<file path="src/rtl/bof_pkg.sv">
// Shared types and constants for the heap-overflow range buffer.
// The overflow-detection unit imports the same package.
//   bof_range_t : one stored interval {valid, first, last}
//   BOF_DEPTH   : default number of interval entries
//   BOF_ADDR_W  : default address width
package bof_pkg;

  localparam int unsigned BOF_DEPTH  = 8;
  localparam int unsigned BOF_ADDR_W = 32;

  typedef struct packed {
    logic                  valid;
    logic [BOF_ADDR_W-1:0] first;
    logic [BOF_ADDR_W-1:0] last;
  } bof_range_t;

endpackage

</file>
<file path="src/rtl/bof_range_cmp.sv">
// Per-entry inclusive-bounds comparator.
// Ports:
//   valid_i : entry holds an interval
//   first_i : inclusive lower bound
//   last_i  : inclusive upper bound
//   addr_i  : query address
//   hit_o   : valid_i && first_i <= addr_i <= last_i (unsigned)
module bof_range_cmp #(
  parameter int unsigned ADDR_W = 32
) (
  input  logic              valid_i,
  input  logic [ADDR_W-1:0] first_i,
  input  logic [ADDR_W-1:0] last_i,
  input  logic [ADDR_W-1:0] addr_i,
  output logic              hit_o
);

  assign hit_o = valid_i && (first_i <= addr_i) && (addr_i <= last_i);

endmodule

</file>
<file path="src/rtl/bof_range_buffer.sv">
// Circular store of detected heap-overflow address intervals with a
// same-cycle combinational "address in any interval" query.
// Optional feature macro: BOF_RANGE_MERGE_EN -- when defined, a valid write
// that overlaps or abuts the most recent entry extends that entry instead of
// allocating a new one.
// Ports:
//   clk_i, rst_ni      : clock, asynchronous active-low reset
//   rst_us_i           : synchronous clear of all entries (wins over a write)
//   en_write_i         : write strobe for [addr_first_i, addr_last_i]
//   find_addr_i        : query address
//   addr_in_range_o    : query hit (combinational, pre-write contents)
//   hit_idx_o          : lowest hitting entry index, 0 when no hit
//   read_o, read2_o    : bounds of the most recently written entry
//   count_o, full_o    : number of valid entries, buffer full
//   wrap_o             : pulse, a write overwrote a valid entry
//   bad_range_o        : pulse, write rejected because first > last
module bof_range_buffer
  import bof_pkg::*;
#(
  parameter int unsigned DEPTH  = BOF_DEPTH,
  parameter int unsigned ADDR_W = BOF_ADDR_W,
  localparam int unsigned IDX_W = $clog2(DEPTH)
) (
  input  logic              clk_i,
  input  logic              rst_ni,
  input  logic              rst_us_i,
  input  logic              en_write_i,
  input  logic [ADDR_W-1:0] addr_first_i,
  input  logic [ADDR_W-1:0] addr_last_i,
  input  logic [ADDR_W-1:0] find_addr_i,
  output logic              addr_in_range_o,
  output logic [IDX_W-1:0]  hit_idx_o,
  output logic [31:0]       read_o,
  output logic [31:0]       read2_o,
  output logic [IDX_W:0]    count_o,
  output logic              full_o,
  output logic              wrap_o,
  output logic              bad_range_o
);

  localparam logic [IDX_W:0]   CountMax = (IDX_W+1)'(DEPTH);
  localparam logic [IDX_W-1:0] PtrOne   = IDX_W'(1);
  localparam logic [IDX_W:0]   CountOne = (IDX_W+1)'(1);

  logic [DEPTH-1:0]  valid_q;
  logic [ADDR_W-1:0] first_q [DEPTH];
  logic [ADDR_W-1:0] last_q  [DEPTH];
  logic [IDX_W-1:0]  wr_ptr_q;
  logic [IDX_W:0]    count_q;
  logic [ADDR_W-1:0] read_q, read2_q;
  logic              wrap_q, bad_q;

  logic [DEPTH-1:0]  hit;
  logic              range_ok, do_write, do_merge, merge_ok;
  logic [IDX_W-1:0]  prev_ptr, wr_idx;
  logic [ADDR_W-1:0] new_first, new_last;

  // Lookup
  for (genvar e = 0; e < DEPTH; e++) begin : g_cmp
    bof_range_cmp #(
      .ADDR_W(ADDR_W)
    ) u_cmp (
      .valid_i(valid_q[e]),
      .first_i(first_q[e]),
      .last_i (last_q[e]),
      .addr_i (find_addr_i),
      .hit_o  (hit[e])
    );
  end

  always_comb begin
    hit_idx_o = '0;
    // Descending scan so the lowest hitting index is the last assignment.
    for (int i = DEPTH - 1; i >= 0; i--) begin
      if (hit[i]) hit_idx_o = IDX_W'(i);
    end
  end

  assign addr_in_range_o = |hit;

  // Write decode
  always_comb begin
    range_ok = addr_first_i <= addr_last_i;
    do_write = en_write_i && range_ok && !rst_us_i;
    prev_ptr = wr_ptr_q - PtrOne;
`ifdef BOF_RANGE_MERGE_EN
    // Widened compare so last+1 at the maximum address does not wrap to 0.
    merge_ok = valid_q[prev_ptr] &&
               ({1'b0, addr_first_i} <= ({1'b0, last_q[prev_ptr]} + (ADDR_W+1)'(1))) &&
               ({1'b0, first_q[prev_ptr]} <= ({1'b0, addr_last_i} + (ADDR_W+1)'(1)));
`else
    merge_ok = 1'b0;
`endif
    do_merge  = do_write && merge_ok;
    wr_idx    = do_merge ? prev_ptr : wr_ptr_q;
    new_first = (do_merge && (first_q[prev_ptr] < addr_first_i)) ? first_q[prev_ptr]
                                                                   : addr_first_i;
    new_last  = (do_merge && (last_q[prev_ptr] > addr_last_i)) ? last_q[prev_ptr]
                                                                : addr_last_i;
  end

  always_ff @(posedge clk_i or negedge rst_ni) begin
    if (!rst_ni) begin
      valid_q  <= '0;
      for (int i = 0; i < DEPTH; i++) begin
        first_q[i] <= '0;
        last_q[i]  <= '0;
      end
      wr_ptr_q <= '0;
      count_q  <= '0;
      read_q   <= '0;
      read2_q  <= '0;
      wrap_q   <= 1'b0;
      bad_q    <= 1'b0;
    end else if (rst_us_i) begin
      valid_q  <= '0;
      wr_ptr_q <= '0;
      count_q  <= '0;
      read_q   <= '0;
      read2_q  <= '0;
      wrap_q   <= 1'b0;
      bad_q    <= 1'b0;
    end else begin
      wrap_q <= do_write && !do_merge && valid_q[wr_ptr_q];
      bad_q  <= en_write_i && !range_ok;
      if (do_write) begin
        valid_q[wr_idx] <= 1'b1;
        first_q[wr_idx] <= new_first;
        last_q[wr_idx]  <= new_last;
        read_q          <= new_first;
        read2_q         <= new_last;
        if (!do_merge) begin
          wr_ptr_q <= wr_ptr_q + PtrOne;
          if (count_q != CountMax) count_q <= count_q + CountOne;
        end
      end
    end
  end

  if (ADDR_W >= 32) begin : g_rd_trunc
    assign read_o  = read_q[31:0];
    assign read2_o = read2_q[31:0];
  end else begin : g_rd_ext
    assign read_o  = {{(32-ADDR_W){1'b0}}, read_q};
    assign read2_o = {{(32-ADDR_W){1'b0}}, read2_q};
  end

  assign count_o     = count_q;
  assign full_o      = count_q == CountMax;
  assign wrap_o      = wrap_q;
  assign bad_range_o = bad_q;

endmodule

</file>
<file path="config.mk">
export PLATFORM = ihp-sg13g2
export DESIGN_NAME = bof_range_buffer
export DESIGN_NICKNAME = d
export VERILOG_FILES = /design/src/rtl/bof_pkg.sv /design/src/rtl/bof_range_cmp.sv /design/src/rtl/bof_range_buffer.sv
export SDC_FILE = /design/constraint.sdc
export NUM_CORES = 2
export LEC_CHECK = 0
export BUFFER_PORTS_ARGS = -buffer_cell sg13g2_buf_2
export CORE_MARGIN = 30
export CORE_UTILIZATION = 45
export CTS_BUF_LIST = sg13g2_buf_8
export DETAILED_ROUTE_END_ITERATION = 8
export SLEW_MARGIN = 30
export SYNTH_ARGS = -nofsm -noshare
export SYNTH_HDL_FRONTEND = slang
export SYNTH_SLANG_ARGS = --single-unit
</file>
<file path="constraint.sdc">
create_clock -name clk_i -period 2.6 [get_ports clk_i]
set_input_delay 0.52 -clock clk_i [delete_from_list [all_inputs] [get_ports clk_i]]
set_output_delay 0.52 -clock clk_i [all_outputs]
set_load 0.05 [all_outputs]
</file>
## Word-level counts from Yosys, hierarchy flattened

Cells that the tools add are included.

| word-level totals | value |
|---|---|
| bits in registers | 593 |
| latch bits | 0 |
| bits in writable memories | 0 |
| ROM bits | 0 |
| input bits | 100 |
| output and inout bits | 75 |
| logic and storage cells | 109 |
| memories kept | 0 |

| operators by class | value |
|---|---|
| $add $sub $neg | 2 |
| multipliers | 0 |
| div/mod/pow operators | 0 |
| magnitude comparators | 21 |
| eq/ne operators | 2 |
| shifts and indexed selects | 0 |
| multiplexer cells | 29 |
| bitwise logic cells | 3 |
| reduce and logical (&&, ||, !) cells | 29 |

Operators with widths:

| operator | count |
|---|---|
| $le A32 B32 Y1 | 17 |
| $bwmux W256 | 2 |
| $mux W32 | 5 |
| $demux W32 S3 | 1 |
| $mux W3 | 10 |
| $logic_and A1 B1 Y1 | 22 |
| $mux W8 | 2 |
| $mux W4 | 3 |
| $or A8 B8 Y8 | 1 |
| $reduce_or A8 Y1 | 1 |
| $add A4 B1 Y4 const B | 1 |
| $eq A4 B4 Y1 const B | 1 |
| $ge A4 B4 Y1 const B | 1 |
| $lt A3 B4 Y1 const B | 1 |
| $lt A4 B1 Y1 const B | 1 |
| $mux W1 | 4 |
| $ne A4 B4 Y1 const B | 1 |
| $not A3 Y4 | 1 |
| $reduce_and A2 Y1 | 2 |
| $reduce_bool A2 Y1 | 2 |
| $add A3 B1 Y3 const B | 1 |
| $bmux W1 S3 | 1 |
| $demux W1 S3 | 1 |
| $ge A3 B1 Y1 const B | 1 |
| 2 further kinds | 3 |

## Depth between registers and ports, before layout

| logic depth | value |
|---|---|
| depth in word-level cells | 11 |
| gate-level depth with buffers | 16 |
| mapped depth without buffers | 10 |

## Modules after synthesis

From an unflattened synthesis, not the netlist that was laid out.

| unflattened totals | value |
|---|---|
| cell total of the unflattened synthesis | 3793 |
| area total of the unflattened synthesis | 65778.8 um^2 |

By module, submodules not included:

| module | instances | cells an instance | area an instance (um^2) | sequential area each (um^2) |
|---|---|---|---|---|
| bof_range_buffer | 1 | 1689 | 44704.8 | 29050.4 |
| bof_range_cmp | 8 | 263 | 2634.2 | 0.0 |

## Worst setup path after synthesis

No wires, ideal clock.

| path | value |
|---|---|
| path type | input to output |
| from | input port find_addr_i[16] |
| to | output port hit_idx_o[2] |
| arrival | 2389 ps |
| required time | 2080 ps |
| setup slack | -309 ps |
| stages | 12 |
| cells stage by stage | buf_1 > buf_2 > buf_2 > xor2_1 > nor4_1 > nand3_1 > or2_1 > or2_1 > a21o_1 > nand2_1 > nand2b_1 > nor4_1 |

| on the way | value |
|---|---|
| word-level cells in the longest chain between the ends | 11 |
| elaborated cells between the ends (all ways) | 40 |

RTL lines:

| what | line | RTL |
|---|---|---|
| start, declared | bof_range_buffer.sv:30 | `input logic [ADDR_W-1:0] find_addr_i,` |
| $le A32 B32 Y1 | bof_range_cmp.sv:18 | `assign hit_o = valid_i && (first_i <= addr_i) && (addr_i <= last_i);` |
| $logic_and A1 B1 Y1 (2 in series) | bof_range_cmp.sv:18 |  |
| $mux W3 (7 in series) | bof_range_buffer.sv:75 | `if (hit[i]) hit_idx_o = IDX_W'(i);` |
| $mux W3 * | bof_range_buffer.sv:75 |  |
| end, declared | bof_range_buffer.sv:32 | `output logic [IDX_W-1:0] hit_idx_o,` |

Every way passes the cells marked *; elsewhere a longest branch is shown, timed or not.

## Worst setup path after layout

| path | value |
|---|---|
| from | input port find_addr_i[27] |
| to | output port addr_in_range_o |

| on the way | value |
|---|---|
| word-level cells in the longest chain between the ends | 4 |
| elaborated cells between the ends (all ways) | 33 |

RTL lines:

| what | line | RTL |
|---|---|---|
| $le A32 B32 Y1 | bof_range_cmp.sv:18 |  |
| $logic_and A1 B1 Y1 (2 in series) | bof_range_cmp.sv:18 |  |
| $reduce_or A8 Y1 * | bof_range_buffer.sv:79 | `assign addr_in_range_o = \|hit;` |
| end, declared | bof_range_buffer.sv:31 | `output logic addr_in_range_o,` |

Marked as above.

==> run summary <==
======================================================================================
Remaining antenna violation count                                                    0
Worst Max-Slew Pin Slew                                                      0.3927 ns
Largest buffer count on any clock path                                               3
Time the final worst path needs with I/O delays and setup                     3.273 ns
Instance count of the mapped netlist                                             3,945
Combinational cell fraction of total power                                       17.9%
Net count after synthesis                                                        4,045
FF-to-FF End                                                               first_q[39]
Type of the setup path with the least slack                                     in2out
Worst setup skew after layout                                               0.01356 ns
Floorplan die area                                                        0.2002 sq mm
Overall Global Routing Usage                                                    11.25%
Number of antenna violations at the first check in global routing                    0
Sum of net half-perimeters after detailed placement                         146,100 um
Count of port buffers added during placement                                       174
DRT Pass-1 Iters                                                                     5
Metal4 track utilization from global routing                                   0.8119%
Post-route cell area                                                      0.07889 sq mm
Clock slew at the register clock pins of the worst setup and hold paths        0.03 ns
Most common cell after layout, fill and taps aside                               buf_1
Biggest cell delay along the critical path                                     0.29 ns
Internal power component                                                     0.01889 W
Inserted Diodes                                                                      0
CTS Hold Bufs                                                                        0
Total power consumption of the routed design                                 0.02416 W
P&R area growth vs syn                                                          16.79%
Clock tree from TritonCTS                                                        built
WHS                                                                          0.2988 ns
Net switching fraction of the power                                             21.81%
Area of placed instances                                                  0.07611 sq mm
Global placer's final weighted congestion                                       0.5613
Gr ovfl total                                                                        0
Overall die height                                                            447.4 um
Total detailed-routing wirelength                                           179,300 um
Cell mode on critical path                                                       buf_2
Period utilisation layout                                                       125.9%
Chain of cells forming the critical path                                  buf_2, buf_8, buf_1, nand2b_1, nand4_1, nor4_1, buf_2, nand4_1, buf_4, a21oi_1, o21ai_1, nand3_1, a22oi_1, nand2b_1, buf_2, nand3b_1, buf_8
Clock share of power                                                             21.4%
Timing-limited maximum frequency                                            0.3055 GHz
Count of pins on the block boundary                                                175
Startpoint of the worst register-to-register path                            wr_idx[1]
Clock tree sinks                                                                   593
Tightest Hold Check Type                                                       reg2reg
Worst Hold Path Cells                                                                2
Post-detailed-route via-to-cell ratio                                            6.508
Max-fanout violation count                                                           1
Tap cell instance count                                                              0
PnR worst setup slack                                                       -0.6731 ns
Post-synthesis register bit count                                                  593
CP startpoint                                                             find_addr_i[27]
Endpoint required time on the critical path                                    2.08 ns
Number of distinct standard cells referenced by the synthesized netlist             38
Worst-case headroom to the max-slew limit                                       84.34%
Sequential share of power                                                        60.6%
Static leakage power                                                           4892 nW
Total of max-cap violations                                                          0
Worst R2R Setup Slack                                                          1.10 ns
Final count of hold timing violations                                                0
Crit path capture                                                         addr_in_range_o
Critical path endpoint category                                             output pin
Fraction of final layout cells sized beyond drive strength 1                    14.70%
Number of DRC violations after detailed routing                                      0
Number of rows in the core area                                                    102
Number of fill cells                                                             8,249
Critical path arrival                                                          2.75 ns
Switching Power                                                             0.005270 W
Area of the mapped netlist                                                0.06754 sq mm
Skew-Pair Late Insertion Delay                                                 0.39 ns
Root buffer cell                                                                 buf_8
Largest net degree at the start of global routing                                   17
Num CTS Buffers                                                                     92
Critical Path Start Type                                                  primary input
Detailed-route via count                                                        32.72k
Die span in x                                                                 447.4 um
Metal3 Use GR                                                                   19.54%
Core Footprint                                                            0.1492 sq mm
Violations in the final reports                                           max-fanout violations, negative setup slack
Peak ir drop on the vdd network                                               5.580 mV
Sequential-to-total area share from yosys stat                                  43.01%
H-Tree Level Count                                                                   4
Grt Metal2 use                                                                  25.01%
Worst Path Max Fanout                                                                7
Dpl ws                                                                      -0.8699 ns
Most frequent cells in the layout                                         buf_1 (846), dfrbpq_1 (593), mux2_1 (560)
Post-Syn Area per Cell                                                     17.12 sq um
Areal power density over the cells                                        306.3 mW/mm^2
Violation count after the first detailed-routing iteration                       2,058
Vias in the first global route                                                  33.23k
Starting Density                                                                45.28%
RSZ-0062 raised after global routing                                              true
Worst Reg-to-Reg Cells                                                               7
Final-report setup violation count                                                   4
Max Slew Vio Count                                                                   0
Most used flip-flop cell after synthesis                                      dfrbpq_1
Final nets                                                                       5,118
Result of the run                                                         finished with violations
Average wire per cell in the routed design                                    35.66 um
Post-route setup TNS                                                         -2.541 ns
Master of the slowest instance on the critical path                           nand3b_1
Total of warnings raised by yosys                                                    1
First-pass GRT wire length                                                  257,900 um
Grt peak-use layer                                                              Metal2
======================================================================================
[worst max-delay path: cells and delay by family]
kind                   cells  cell delay [ns]
AOI/OAI and AO/OA          3             0.22
buffers and inverters      7             0.83
and+or+nand+nor            7             1.17
[per-layer routing]
| metal | up-vias | routed length [um] |
|---|---|---|
| Metal2 | 15310 | 83290 |
| Metal1 | 16170 | - |
| Metal5 | - | 990 |
| Metal4 | 54 | 9805 |
| Metal3 | 1184 | 85170 |
[stage by stage]
| stage | cells | utilization, % |
|---|---|---|
| 6_report | 5027 | 52.89 |
| 5_1_grt | 5027 | 52.89 |
| 4_1_cts | 5024 | 52.80 |
| 3_5_place_dp | 4911 | 51.02 |
| 3_3_place_gp | 4911 | 51.02 |
| 2_1_floorplan | 3945 | - |
[flip-flops by register name, indices dropped and copies added (netlist names)]
signal,count
valid_q,8
wrap_o,1
read_o,32
bad_range_o,1
first_q,256
wr_idx,3
count_o,4
read2_o,32
last_q,256
[cell usage after synthesis, types with 8 or more instances]
cell type  instances  share of area (%)
buf_2             91                1.2
buf_4             52                1.1
nand4_1           81                1.3
or2_1             35               0.47
dfrbpq_1         593                 43
nand3b_1          35               0.66
or3_1             19               0.36
nand3_1           65               0.87
a221oi_1         114                2.4
and4_1            20               0.43
buf_1            228                2.4
or4_1             17               0.37
nor2b_1          260                3.5
inv_1            173                1.4
a21oi_1          147                2.0
nor3_1            55               0.74
inv_2             13               0.14
nand2b_1         265                3.6
and2_1            22               0.30
nor2_1           148                1.6
xnor2_1          138                3.0
mux2_1           560                 15
o21ai_1          214                2.9
nor4_1            82                1.3
a21o_1            24               0.45
xor2_1           127                2.7
a22oi_1           70                1.1
buf_8             69                2.4
nand2_1          190                2.0
and3_1             8               0.15
[power groups by stage]
stage               combinational, W  sequential [W]  clock (W)
finish                       0.00433          0.0147    0.00517
global route                 0.00468          0.0148    0.00550
CTS                          0.00428          0.0146    0.00516
detailed placement           0.00424          0.0148          0
global placement             0.00417          0.0147          0
floorplan                    0.00288          0.0145          0
[logic make-up (layout without fill, tap and decap cells)]
kind of cell / after synthesis / in the layout / synth area share (%)
AOI/OAI and AO/OA: 569 / 569 / 8.874
xor gates and xnor gates: 265 / 265 / 5.695
buffers and inverters: 632 / 1714 / 9.085
DFF: 593 / 593 / 43.01
muxes: 562 / 562 / 15.16
and+or+nand+nor: 1324 / 1324 / 18.18
[worst min-delay path by stage]
stage	from	endpoint	slack, ns
after floorplan	valid_q[3]	valid_q[3]	0.29
final	read2_o[8]	read2_o[8]	0.30
after global placement	read2_o[12]	read2_o[12]	0.29
after detailed placement	read2_o[8]	read2_o[8]	0.29
after global routing	rst_us_i	wr_idx[1]	0.22
after CTS	rst_us_i	wr_idx[1]	0.23
[cell type report]
class | instances | area (sq um) | share of cell area [%]
inverters | 187 | 1049 | 1.329
clock inverters | 6 | 34.47 | 0.04370
multi-input cells | 2720 | 32580 | 41.30
clock buffers | 97 | 2288 | 2.900
flip-flops and latches | 593 | 29050 | 36.83
repair buffers | 1424 | 13890 | 17.60
[what timing repair did]
| action | in CTS | in global routing |
|---|---|---|
| setup buffers | 12 | 4 |
| gates resized for setup | 36 | 17 |
| pin swaps | 27 | 14 |
| endpoints found under the setup margin | 4 | 97 |
No activity file was read; power rests on OpenSTA's default activity.
